--- config.mk ---
export PLATFORM = asap7
export DESIGN_NAME = serial_adder_ctrl
export DESIGN_NICKNAME = d
export VERILOG_FILES = /design/src/rtl/serial_adder_pkg.sv /design/src/rtl/full_adder_bit.sv /design/src/rtl/serial_adder_ctrl.sv
export SDC_FILE = /design/constraint.sdc
export NUM_CORES = 1
export LEC_CHECK = 0
export ABC_CLOCK_PERIOD_IN_PS = 360
export BUFFER_PORTS_ARGS = -buffer_cell BUFx2_ASAP7_75t_R
export CAP_MARGIN = 25
export CORE_MARGIN = 1.2
export CORE_UTILIZATION = 61
export CORNER = BC
export CTS_BUF_LIST = BUFx8_ASAP7_75t_R BUFx16f_ASAP7_75t_R
export CTS_CLUSTER_DIAMETER = 50
export DETAILED_ROUTE_END_ITERATION = 7
export HOLD_SLACK_MARGIN = 3.0
export MAX_ROUTING_LAYER = M5
export PLACE_DENSITY = 0.84
export SLEW_MARGIN = 20
export SYNTH_ARGS = -nofsm -noshare
export SYNTH_HDL_FRONTEND = slang
export SYNTH_SLANG_ARGS = --single-unit
--- constraint.sdc ---
# times in ps, capacitances in fF
create_clock -name clk -period 360 [get_ports clk]
set_input_delay 72 -clock clk [delete_from_list [all_inputs] [get_ports clk]]
set_output_delay 72 -clock clk [all_outputs]
set_load 1 [all_outputs]
--- src/rtl/serial_adder_pkg.sv ---
// Shared constants for the bit-serial adder: FSM encoding, default width and
// the helper that sizes the bit counter.
package serial_adder_pkg;

    localparam int DEFAULT_WIDTH = 8;

    localparam logic [1:0] ST_IDLE = 2'd0;
    localparam logic [1:0] ST_ADD  = 2'd1;
    localparam logic [1:0] ST_DONE = 2'd2;

    // ceil(log2(w)), never below 1 so the counter always has at least one bit
    function automatic int cnt_width(input int w);
        int r;
        r = 0;
        while ((1 << r) < w) begin
            r = r + 1;
        end
        return (r < 1) ? 1 : r;
    endfunction

endpackage

--- src/rtl/full_adder_bit.sv ---
// Combinational 1-bit full-adder slice shared by every bit step of the serial adder.
module full_adder_bit (
    input  logic x,
    input  logic y,
    input  logic cin,
    output logic res,
    output logic cout
);

    logic half_sum;

    assign half_sum = x ^ y;
    assign res      = half_sum ^ cin;
    assign cout     = (x & y) | (cin & half_sum);

endmodule

--- src/rtl/serial_adder_ctrl.sv ---
// Bit-serial WIDTH-bit adder: one full-adder slice, one bit per clock, LSB first.
// Optional signed-overflow output enabled by defining SERIAL_ADDER_OVF_EN.
module serial_adder_ctrl
    import serial_adder_pkg::*;
#(
    parameter int WIDTH = DEFAULT_WIDTH
) (
    input  logic             clk,
    input  logic             rst_n,
    input  logic             start,
    input  logic [WIDTH-1:0] a,
    input  logic [WIDTH-1:0] b,
    input  logic             cin,
    output logic             busy,
    output logic             done,
    output logic [WIDTH-1:0] sum,
    output logic             cout
`ifdef SERIAL_ADDER_OVF_EN
    ,
    output logic             ovf
`endif
);

    localparam int CW = cnt_width(WIDTH);
    localparam logic [CW-1:0] LAST_BIT = CW'(WIDTH - 1);

    logic [1:0]       state_q, state_d;
    logic [WIDTH-1:0] a_sh_q, a_sh_d;
    logic [WIDTH-1:0] b_sh_q, b_sh_d;
    logic [WIDTH-1:0] acc_q, acc_d;
    logic [WIDTH-1:0] sum_q, sum_d;
    logic [CW-1:0]    cnt_q, cnt_d;
    logic             carry_q, carry_d;
    logic             cout_q, cout_d;
`ifdef SERIAL_ADDER_OVF_EN
    logic             ovf_q, ovf_d;
`endif

    logic fa_res;
    logic fa_cout;

    full_adder_bit u_slice (
        .x    (a_sh_q[0]),
        .y    (b_sh_q[0]),
        .cin  (carry_q),
        .res  (fa_res),
        .cout (fa_cout)
    );

    always_comb begin
        state_d = state_q;
        a_sh_d  = a_sh_q;
        b_sh_d  = b_sh_q;
        acc_d   = acc_q;
        sum_d   = sum_q;
        cnt_d   = cnt_q;
        carry_d = carry_q;
        cout_d  = cout_q;
`ifdef SERIAL_ADDER_OVF_EN
        ovf_d   = ovf_q;
`endif
        case (state_q)
            // DONE accepts a new request exactly like IDLE for back-to-back adds
            ST_IDLE, ST_DONE: begin
                if (start) begin
                    a_sh_d  = a;
                    b_sh_d  = b;
                    carry_d = cin;
                    acc_d   = '0;
                    cnt_d   = '0;
                    state_d = ST_ADD;
                end else begin
                    state_d = ST_IDLE;
                end
            end
            ST_ADD: begin
                a_sh_d  = a_sh_q >> 1;
                b_sh_d  = b_sh_q >> 1;
                carry_d = fa_cout;
                acc_d   = {fa_res, acc_q[WIDTH-1:1]};
                if (cnt_q == LAST_BIT) begin
                    // visible result changes only here; carry_q is the carry into the MSB
                    sum_d   = {fa_res, acc_q[WIDTH-1:1]};
                    cout_d  = fa_cout;
`ifdef SERIAL_ADDER_OVF_EN
                    ovf_d   = carry_q ^ fa_cout;
`endif
                    state_d = ST_DONE;
                end else begin
                    cnt_d = cnt_q + CW'(1);
                end
            end
            default: begin
                state_d = ST_IDLE;
            end
        endcase
    end

    always_ff @(posedge clk or negedge rst_n) begin
        if (!rst_n) begin
            state_q <= ST_IDLE;
            a_sh_q  <= '0;
            b_sh_q  <= '0;
            acc_q   <= '0;
            sum_q   <= '0;
            cnt_q   <= '0;
            carry_q <= 1'b0;
            cout_q  <= 1'b0;
`ifdef SERIAL_ADDER_OVF_EN
            ovf_q   <= 1'b0;
`endif
        end else begin
            state_q <= state_d;
            a_sh_q  <= a_sh_d;
            b_sh_q  <= b_sh_d;
            acc_q   <= acc_d;
            sum_q   <= sum_d;
            cnt_q   <= cnt_d;
            carry_q <= carry_d;
            cout_q  <= cout_d;
`ifdef SERIAL_ADDER_OVF_EN
            ovf_q   <= ovf_d;
`endif
        end
    end

    assign busy = (state_q == ST_ADD);
    assign done = (state_q == ST_DONE);
    assign sum  = sum_q;
    assign cout = cout_q;
`ifdef SERIAL_ADDER_OVF_EN
    assign ovf  = ovf_q;
`endif

endmodule
==> results of run 1 <==
where the power goes:
group / switching, mW / leakage (nW) / internal, mW / total [mW]
logic: 0.175 / 6.87 / 0.140 / 0.316
registers: 0.0583 / 4.32 / 0.261 / 0.319
clock network: 0.0531 / 1.22 / 0.0999 / 0.153
total: 0.287 / 12.4 / 0.501 / 0.788
layout make-up:
class / instances / area, um^2 / area share
flip-flops and latches: 38 / 14.41 / 0.4563
multi-input cells: 76 / 8.865 / 0.2808
repair buffers: 31 / 2.274 / 0.07206
tie cells: 38 / 1.662 / 0.05266
inverters: 34 / 1.618 / 0.05127
clock buffers: 8 / 1.400 / 0.04434
well taps: 46 / 1.341 / 0.04249
flip-flops by register name, summed over array words and instances, names as in the netlist:
| register | flops |
|---|---|
| a_sh_q | 8 |
| acc_q | 7 |
| b_sh_q | 8 |
| carry_q | 1 |
| cnt_q | 3 |
| cout | 1 |
| state_q | 2 |
| sum | 8 |
worst max-delay path, stage by stage, from the launching register on:
cell and delay [ps]:
DFFASRHQNx1 74, NAND2x2 48, INVx6 17, BUFx2 19
stage by stage:
stage               setup slack, ps  total power, mW  utilization  instances  cell area, um^2
floorplan                     174.0           0.6009            -        197            27.63
global placement              135.0           0.6266       0.7496        263            30.17
detailed placement            133.2           0.6356       0.7496        263            30.17
CTS                           93.74           0.7873       0.7844        271            31.57
global route                  85.73           0.8143       0.7844        271            31.57
finish                        92.20           0.7877       0.7844        271            31.57
cell families after synthesis:
group                    after synthesis  synth area share
buffers and inverters                 45            0.1037
other                                  1          0.001682
AO/OA/AOI/OAI                         41            0.2057
flip-flops                            38            0.5538
AND/OR/NAND/NOR                       33            0.1211
XOR/XNOR                               1          0.006166
adder cells (fa/ha/maj)                1          0.007848
worst max-delay path by stage:
stage	startpoint	to	slack (ps)	depth (start not counted)
detailed placement	state_q[1]	busy	133	3
floorplan	state_q[0]	busy	174	5
global placement	state_q[1]	busy	135	3
CTS	state_q[1]	busy	94	3
finish	state_q[1]	busy	92	3
global route	state_q[1]	busy	86	3
cell usage in the layout, fill, tap and decap left out, drive strengths merged:
cell type and instances:
BUF 39, TIEHI 38, AND3 16, OR3 3, AND2 2, XOR2 1, AO21 3, AND4 9
OA211 1, AO32 4, AOI21 9, NAND2 2, OA21 1, INV 34, FA 1, OAI22 8
AO221 15, NOR3 1, DFFASRHQN 38
layer usage:
| metal | routed length, um | track usage | vias up |
|---|---|---|---|
| M1 | - | - | 647 |
| M2 | 148 | 0.1703 | 983 |
| M3 | 237 | 0.1449 | 153 |
| M4 | 56 | 0.02868 | 23 |
| M5 | 20 | 0.03096 | 0 |
| M6 | 0 | - | 0 |
| M7 | 0 | - | - |
==> results.sh, run 1 <==
export IMPL_grt_pass1_vias=1634
export IMPL_cts_buffer_depth=2
export IMPL_ys_flop_type="DFFASRHQNx1"
export IMPL_insertion_delay_ps=36
export IMPL_netlist_top_cells_area="DFFASRHQNx1 55%, AO221x1 8.4%, AND3x1 5.4%"
export IMPL_rows=23
export IMPL_cts_sinks=38
export IMPL_route_detailed_drc=0
export IMPL_yosys_area_top_type_share=0.5538
export IMPL_synthTopCellsByCount="38 x DFFASRHQNx1, 32 x INVx1, 16 x AND3x1, 15 x AO221x1"
export IMPL_synth_area_per_cell_um2=0.1626
export IMPL_final_min_clock_period_ps=267.8
export IMPL_avgRoutedWirePerCell_um=1.708
export IMPL_cts_htree_levels=2
export IMPL_yosysWarnings=1
export IMPL_grt_pass1_wl_um=767
export IMPL_final_fill_count=180
export IMPL_io_pins=31
export IMPL_grt_use_total=0.09915
export IMPL_hold_depth=1
export IMPL_worstHoldStart="sum[0]"
export IMPL_start_kind="flip-flop"
export IMPL_drt_iter0_markers=58
export IMPL_r2r_end="sum[6]"
export IMPL_tightest_slew_ps=130.5
export IMPL_die_w_um=8.929
export IMPL_status="completed"
export IMPL_yosysMostFrequentCell="DFFASRHQNx1"
export IMPL_setup_violations_final=0
export IMPL_post_cts_resize_count=0
export IMPL_io_buffers=30
export IMPL_power_density_nw_per_um2=24950
export IMPL_synthCells=160
export IMPL_cp_max_fo=18
export IMPL_diodes=0
export IMPL_slew_headroom=0.5921
export IMPL_hold_slack_ps=39.80
export IMPL_r2r_slack_ps=173
export IMPL_place_hpwl_um=331.3
export IMPL_mappedNetlistArea_um2=26.01
export IMPL_rsz0062_at_grt="no"
export IMPL_crit_arrival_ps=196
export IMPL_vias=1806
export IMPL_irDropWorstVdd_mv=8.209
export IMPL_die_area_um2=79.73
export IMPL_required_ps=288
export IMPL_root_buffer="BUFx8"
export IMPL_setup_tns_ps=0
export IMPL_yosysSeqAreaShare=0.5538
export IMPL_ys_types=25
export IMPL_fin_nets=245
export IMPL_gr_total_overflow=0
export IMPL_grt_max_degree=39
export IMPL_async_flop_share=1.000
export IMPL_cp_end_kind="output pin"
export IMPL_drt_total_wl_um=463
export IMPL_fin_worst_skew_ps=1.699
export IMPL_cts_setup_buffers=0
export IMPL_fmax_mhz=3734
export IMPL_dr_pass1_iters=4
export IMPL_syn2layout_area_growth_pct=21.36
export IMPL_maxSlewViolCount=0
export IMPL_ys_ff_latch=38
export IMPL_initial_utilization=0.6464
export IMPL_gp_congestion=0.5527
export IMPL_hold_viol=0
export IMPL_die_y_um=8.929
export IMPL_p_leak_nw=12.41
export IMPL_hold_end="sum[0]"
export IMPL_hp_class="reg -> reg"
export IMPL_tritoncts="done"
export IMPL_reg2reg_from="state_q[1]"
export IMPL_path_clk_slew_ps=11
export IMPL_yosys_area_top_type="DFFASRHQNx1"
export IMPL_drive_above_1_share=0.2089
export IMPL_numCtsBuffers=5
export IMPL_vias_per_cell=6.664
export IMPL_crit_type="reg -> out"
export IMPL_drv_cap=0
export IMPL_ant_nets=0
export IMPL_r2r_cells=3
export IMPL_fp_coreArea_um2=40.24
export IMPL_postCtsHoldBufs=0
export IMPL_layout_worst_path_cycle_share=0.7439
No activity file was read; power rests on OpenSTA's default activity.
==> run 2: changes to the inputs <==
--- a/config.mk
+++ b/config.mk
@@ -5,18 +5,18 @@
 export SDC_FILE = /design/constraint.sdc
 export NUM_CORES = 1
 export LEC_CHECK = 0
-export ABC_CLOCK_PERIOD_IN_PS = 360
+export ABC_CLOCK_PERIOD_IN_PS = 260
 export BUFFER_PORTS_ARGS = -buffer_cell BUFx2_ASAP7_75t_R
 export CAP_MARGIN = 25
 export CORE_MARGIN = 1.2
-export CORE_UTILIZATION = 61
+export CORE_UTILIZATION = 56
 export CORNER = BC
 export CTS_BUF_LIST = BUFx8_ASAP7_75t_R BUFx16f_ASAP7_75t_R
 export CTS_CLUSTER_DIAMETER = 50
 export DETAILED_ROUTE_END_ITERATION = 7
 export HOLD_SLACK_MARGIN = 3.0
 export MAX_ROUTING_LAYER = M5
-export PLACE_DENSITY = 0.84
+export PLACE_DENSITY = 0.78
 export SLEW_MARGIN = 20
 export SYNTH_ARGS = -nofsm -noshare
 export SYNTH_HDL_FRONTEND = slang
==> constraint.sdc (replaced) <==
# times in ps, capacitances in fF
create_clock -name clk -period 260 [get_ports clk]
set_input_delay 52 -clock clk [delete_from_list [all_inputs] [get_ports clk]]
set_output_delay 52 -clock clk [all_outputs]
set_load 1 [all_outputs]
==> run 2 against run 1 <==
Effect of this change: register-to-register slack worse by 110 ps; hold slack lost 8.4 ps; core utilization fell by 6.9 points; largest power group is now combinational logic; die area increased by 6.5%; via count decreased by 4.4%; power is 31% higher.
==> results.sh, run 2 (synthesis gave the netlist of run 1 again) <==
export IMPL_status="completed"
export IMPL_p_int_mw=0.6450
export IMPL_grt_busiest_layer="M2"
export IMPL_clockPowerShare=0.152
export IMPL_post_cts_resize_count=0
export IMPL_netSwitchingFraction=0.3772
export IMPL_hold_viol=0
export IMPL_cts_setup_buffers=0
export IMPL_setup_tns_ps=0
export IMPL_rows=24
export IMPL_fin_worst_skew_ps=1.821
export IMPL_vias=1726
export IMPL_slowest_delay_ps=52
export IMPL_setup_violations_final=0
export IMPL_crit_arrival_ps=171
export IMPL_drt_iter0_markers=79
export IMPL_grt_use_total=0.08940
export IMPL_cp_end_kind="output pin"
export IMPL_fin_nets=246
export IMPL_io_pins=31
export IMPL_critPathSlowestCell="DFFASRHQNx1"
export IMPL_postCtsHoldBufs=0
export IMPL_cts_sinks=38
export IMPL_numCtsBuffers=5
export IMPL_use_m3=0.1342
export IMPL_grtUsagem2=0.1535
export IMPL_drv_cap=0
export IMPL_grt_max_degree=39
export IMPL_gr_total_overflow=0
export IMPL_root_buffer="BUFx8"
export IMPL_start_kind="flip-flop"
export IMPL_gp_congestion=0.5588
export IMPL_ant_nets=0
export IMPL_share_comb_of_total_power=0.427
export IMPL_tightest_slew_ps=131.1
export IMPL_layout_common_cells="38 x DFFASRHQNx1, 38 x TIEHIx1, 34 x INVx1, 30 x BUFx2, 16 x AND3x1"
export IMPL_required_ps=208
export IMPL_grt_use_m4=0.02362
export IMPL_total_power_mw=1.036
export IMPL_vias_per_cell=6.322
export IMPL_insertion_delay_ps=36
export IMPL_final_min_clock_period_ps=222.8
export IMPL_path_cells="INVx5 -> NAND2x2 -> INVx6 -> BUFx2"
export IMPL_crit_type="reg -> out"
export IMPL_p_leak_nw=12.12
export IMPL_route_detailed_drc=0
export IMPL_grt_pass1_wl_um=762
export IMPL_syn2layout_area_growth_pct=20.23
export IMPL_rsz0062_at_grt="no"
export IMPL_drt_total_wl_um=449
export IMPL_diodes=0
export IMPL_die_w_um=9.215
export IMPL_p_sw_mw=0.3906
export IMPL_die_y_um=9.215
export IMPL_grt_pass1_vias=1632
export IMPL_slew_headroom=0.5902
export IMPL_seqPwrFrac=0.421
export IMPL_layout_worst_path_cycle_share=0.8570
export IMPL_tritoncts="done"
export IMPL_drive_above_1_share=0.2000
export IMPL_initial_utilization=0.5947
export IMPL_maxSlewViolCount=0
export IMPL_dr_pass1_iters=3
export IMPL_die_area_um2=84.92
export IMPL_cts_htree_levels=2
export IMPL_irDropWorstVdd_mv=7.422
export IMPL_cp_max_fo=18
export IMPL_final_fill_count=223
export IMPL_hp_class="in -> reg"
export IMPL_cts_buffer_depth=2
export IMPL_io_buffers=30
export IMPL_avgRoutedWirePerCell_um=1.645
export IMPL_power_density_nw_per_um2=33120
export IMPL_fp_coreArea_um2=43.74
export IMPL_path_clk_slew_ps=11
export IMPL_fmax_mhz=4488
export IMPL_place_hpwl_um=334.7
-- run 2: per-stage QoR --
| step | util | cell area (um^2) | hold WS [ps] | instances | worst slack, ps |
|---|---|---|---|---|---|
| 6_report | 0.7150 | 31.27 | 31.39 | 273 | 37.18 |
| 5_1_grt | 0.7150 | 31.27 | 30.27 | 273 | 32.08 |
| 4_1_cts | 0.7150 | 31.27 | 31.38 | 273 | 39.40 |
| 3_5_place_dp | 0.6930 | 30.31 | 38.58 | 266 | 77.36 |
| 3_3_place_gp | 0.6930 | 30.31 | 38.53 | 266 | 79.10 |
| 2_1_floorplan | - | 27.63 | 35.10 | 197 | 94.02 |
-- run 2: final cells by class --
class / instances / area [um^2] / area share
tap: 48 / 1.400 / 0.04476
sequential: 38 / 14.41 / 0.4606
clock inverter: 2 / 0.08748 / 0.002797
timing repair buffer: 32 / 2.362 / 0.07552
clock buffer: 5 / 0.8748 / 0.02797
multi-input combinational: 76 / 8.865 / 0.2834
inverter: 34 / 1.618 / 0.05175
tie: 38 / 1.662 / 0.05315
-- run 2: layer usage --
layer / part of all wire / wire length [um]
M7: 0 / 0
M6: 0 / 0
M5: 0.042 / 19
M4: 0.078 / 35
M3: 0.50 / 223
M2: 0.38 / 170
-- run 2: final timing paths --
kind	startpoint	to	slack, ps	cells past startpoint
worst min-delay path	b[7]	b_sh_q[7]	31	2
worst max-delay path	state_q[0]	busy	37	4
max in group asynchronous	rst_n	a_sh_q[6]	194	1
worst max register to register	state_q[0]	a_sh_q[4]	67	4
worst min register to register	acc_q[1]	acc_q[1]	39	1
min in group asynchronous	rst_n	a_sh_q[4]	34	1
-- run 2: worst max-delay path: cells and delay by family, from the launching register on --
| family | cells | cell delay, ps |
|---|---|---|
| buf+inv | 3 | 48 |
| flops | 1 | 52 |
| simple gates | 1 | 31 |
-- run 2: power groups by stage --
stage / registers, mW / logic, mW / clock network, mW
after floorplan: 0.430 / 0.402 / 0
after global placement: 0.438 / 0.432 / 0
after detailed placement: 0.441 / 0.441 / 0
after CTS: 0.436 / 0.443 / 0.160
after global routing: 0.442 / 0.468 / 0.167
final: 0.436 / 0.442 / 0.158
==> run 3: changes to the inputs <==
--- a/config.mk
+++ b/config.mk
@@ -17,6 +17,7 @@
 export HOLD_SLACK_MARGIN = 3.0
 export MAX_ROUTING_LAYER = M5
 export PLACE_DENSITY = 0.78
+export REMOVE_ABC_BUFFERS = 1
 export SLEW_MARGIN = 20
 export SYNTH_ARGS = -nofsm -noshare
 export SYNTH_HDL_FRONTEND = slang
==> run 3 against run 2 <==
Effect of this change: clock skew rose by 0.19 ps; power rose by 2.2%; largest cell class unchanged; wire length rose by 3.6%; die area did not move; clock power rose by 14%; highest routed layer unchanged; via count rose by 2.8%; hold slack got worse by 0.32 ps; final area rose by 0.33%; sequential power rose by 1%.
==> results.sh, run 3 (synthesis gave the netlist of run 1 again) <==
export IMPL_cp_max_fo=18
export IMPL_fin_worst_skew_ps=2.013
export IMPL_grt_use_total=0.09191
export IMPL_hold_viol=0
export IMPL_ant_nets=0
export IMPL_r2r_cells=4
export IMPL_cts_sinks=38
export IMPL_grt_max_degree=39
export IMPL_irDropWorstVdd_mv=7.132
export IMPL_slew_headroom=0.6112
export IMPL_dr_pass1_iters=3
export IMPL_critPathSlowestCell="DFFASRHQNx1"
export IMPL_slowest_delay_ps=74
export IMPL_layout_common_cells="38 x DFFASRHQNx1, 38 x TIEHIx1, 33 x INVx1, 30 x BUFx2, 16 x AND3x1"
export IMPL_layout_worst_path_cycle_share=0.9594
export IMPL_cts_htree_levels=2
export IMPL_rows=24
export IMPL_initial_utilization=0.5947
export IMPL_avgRoutedWirePerCell_um=1.703
export IMPL_path_cells="NAND2x2 -> INVx6 -> BUFx2"
export IMPL_diodes=0
export IMPL_fp_coreArea_um2=43.74
export IMPL_fin_nets=245
export IMPL_cts_buffer_depth=2
export IMPL_power_density_nw_per_um2=33720
export IMPL_crit_type="reg -> out"
export IMPL_final_fill_count=220
export IMPL_start_kind="flip-flop"
export IMPL_crit_arrival_ps=197
export IMPL_cp_end_kind="output pin"
export IMPL_syn2layout_area_growth_pct=20.63
export IMPL_grt_pass1_wl_um=775
export IMPL_drt_total_wl_um=465
export IMPL_path_clk_slew_ps=11
export IMPL_die_w_um=9.215
export IMPL_fmax_mhz=4009
export IMPL_rsz0062_at_grt="no"
export IMPL_tightest_slew_ps=124.4
export IMPL_place_hpwl_um=329.6
export IMPL_setup_violations_final=0
export IMPL_grt_pass1_vias=1649
export IMPL_root_buffer="BUFx8"
export IMPL_reg2reg_from="state_q[0]"
export IMPL_drive_above_1_share=0.2044
export IMPL_hold_depth=2
export IMPL_p_leak_nw=12.15
export IMPL_tritoncts="done"
export IMPL_maxSlewViolCount=0
export IMPL_cts_setup_buffers=0
export IMPL_drv_cap=0
export IMPL_status="completed"
export IMPL_gr_total_overflow=0
export IMPL_final_min_clock_period_ps=249.4
export IMPL_insertion_delay_ps=36
export IMPL_io_buffers=30
export IMPL_route_detailed_drc=0
export IMPL_die_y_um=9.215
export IMPL_die_area_um2=84.92
export IMPL_drt_iter0_markers=64
export IMPL_vias=1775
export IMPL_hp_class="in -> reg"
export IMPL_numCtsBuffers=5
export IMPL_vias_per_cell=6.502
export IMPL_required_ps=208
export IMPL_setup_tns_ps=0
export IMPL_worstHoldStart="b[7]"
export IMPL_io_pins=31
export IMPL_pre_cts_slack_ps=51.65
export IMPL_startpoint="state_q[1]"
export IMPL_gp_congestion=0.5506
export IMPL_post_cts_resize_count=0
export IMPL_finalWorstSetupSlack_ps=10.55
export IMPL_postCtsHoldBufs=0
## run 3: per-layer routing
metal	wire length (um)	track usage
M2	167	0.1592
M3	232	0.1324
M4	41	0.02315
M5	24	0.03240
M6	0	-
M7	0	-
## run 3: path summary, 6_finish.rpt
| check | to | slack, ps |
|---|---|---|
| worst max register to register | a_sh_q[5] | 73 |
| worst max-delay path | busy | 11 |
| worst min register to register | sum[5] | 40 |
| min in group asynchronous | a_sh_q[3] | 36 |
| worst min-delay path | b_sh_q[7] | 31 |
| max in group asynchronous | sum[5] | 199 |
## run 3: critical path: cells and delay by family, from the launching register on
family	cells	cell delay, ps
flops	1	73
buf+inv	2	36
simple gates	1	48
## run 3: layout make-up
type | instances | area [um^2] | share of cell area
tap | 48 | 1.400 | 0.04461
sequential | 38 | 14.41 | 0.4591
multi-input combinational | 76 | 8.865 | 0.2825
clock buffer | 6 | 1.050 | 0.03346
clock inverter | 2 | 0.1021 | 0.003253
timing repair buffer | 31 | 2.274 | 0.07249
tie | 38 | 1.662 | 0.05297
inverter | 34 | 1.618 | 0.05158
## run 3: metrics by stage
step	util	total power [mW]	std cells	hold slack, ps	area (um^2)
final	0.7173	1.058	273	31.07	31.38
after global routing	0.7173	1.100	273	29.61	31.38
after CTS	0.7173	1.060	273	30.92	31.38
after detailed placement	0.6910	0.8814	265	39.49	30.22
after global placement	0.6910	0.8706	265	39.33	30.22
after floorplan	-	0.7863	186	35.10	26.55
## run 3: report_power, final
| group | leakage [nW] | total [mW] | internal [mW] | switching, mW |
|---|---|---|---|---|
| logic | 6.87 | 0.437 | 0.194 | 0.243 |
| registers | 4.32 | 0.441 | 0.361 | 0.0803 |
| clock network | 0.962 | 0.180 | 0.106 | 0.0736 |
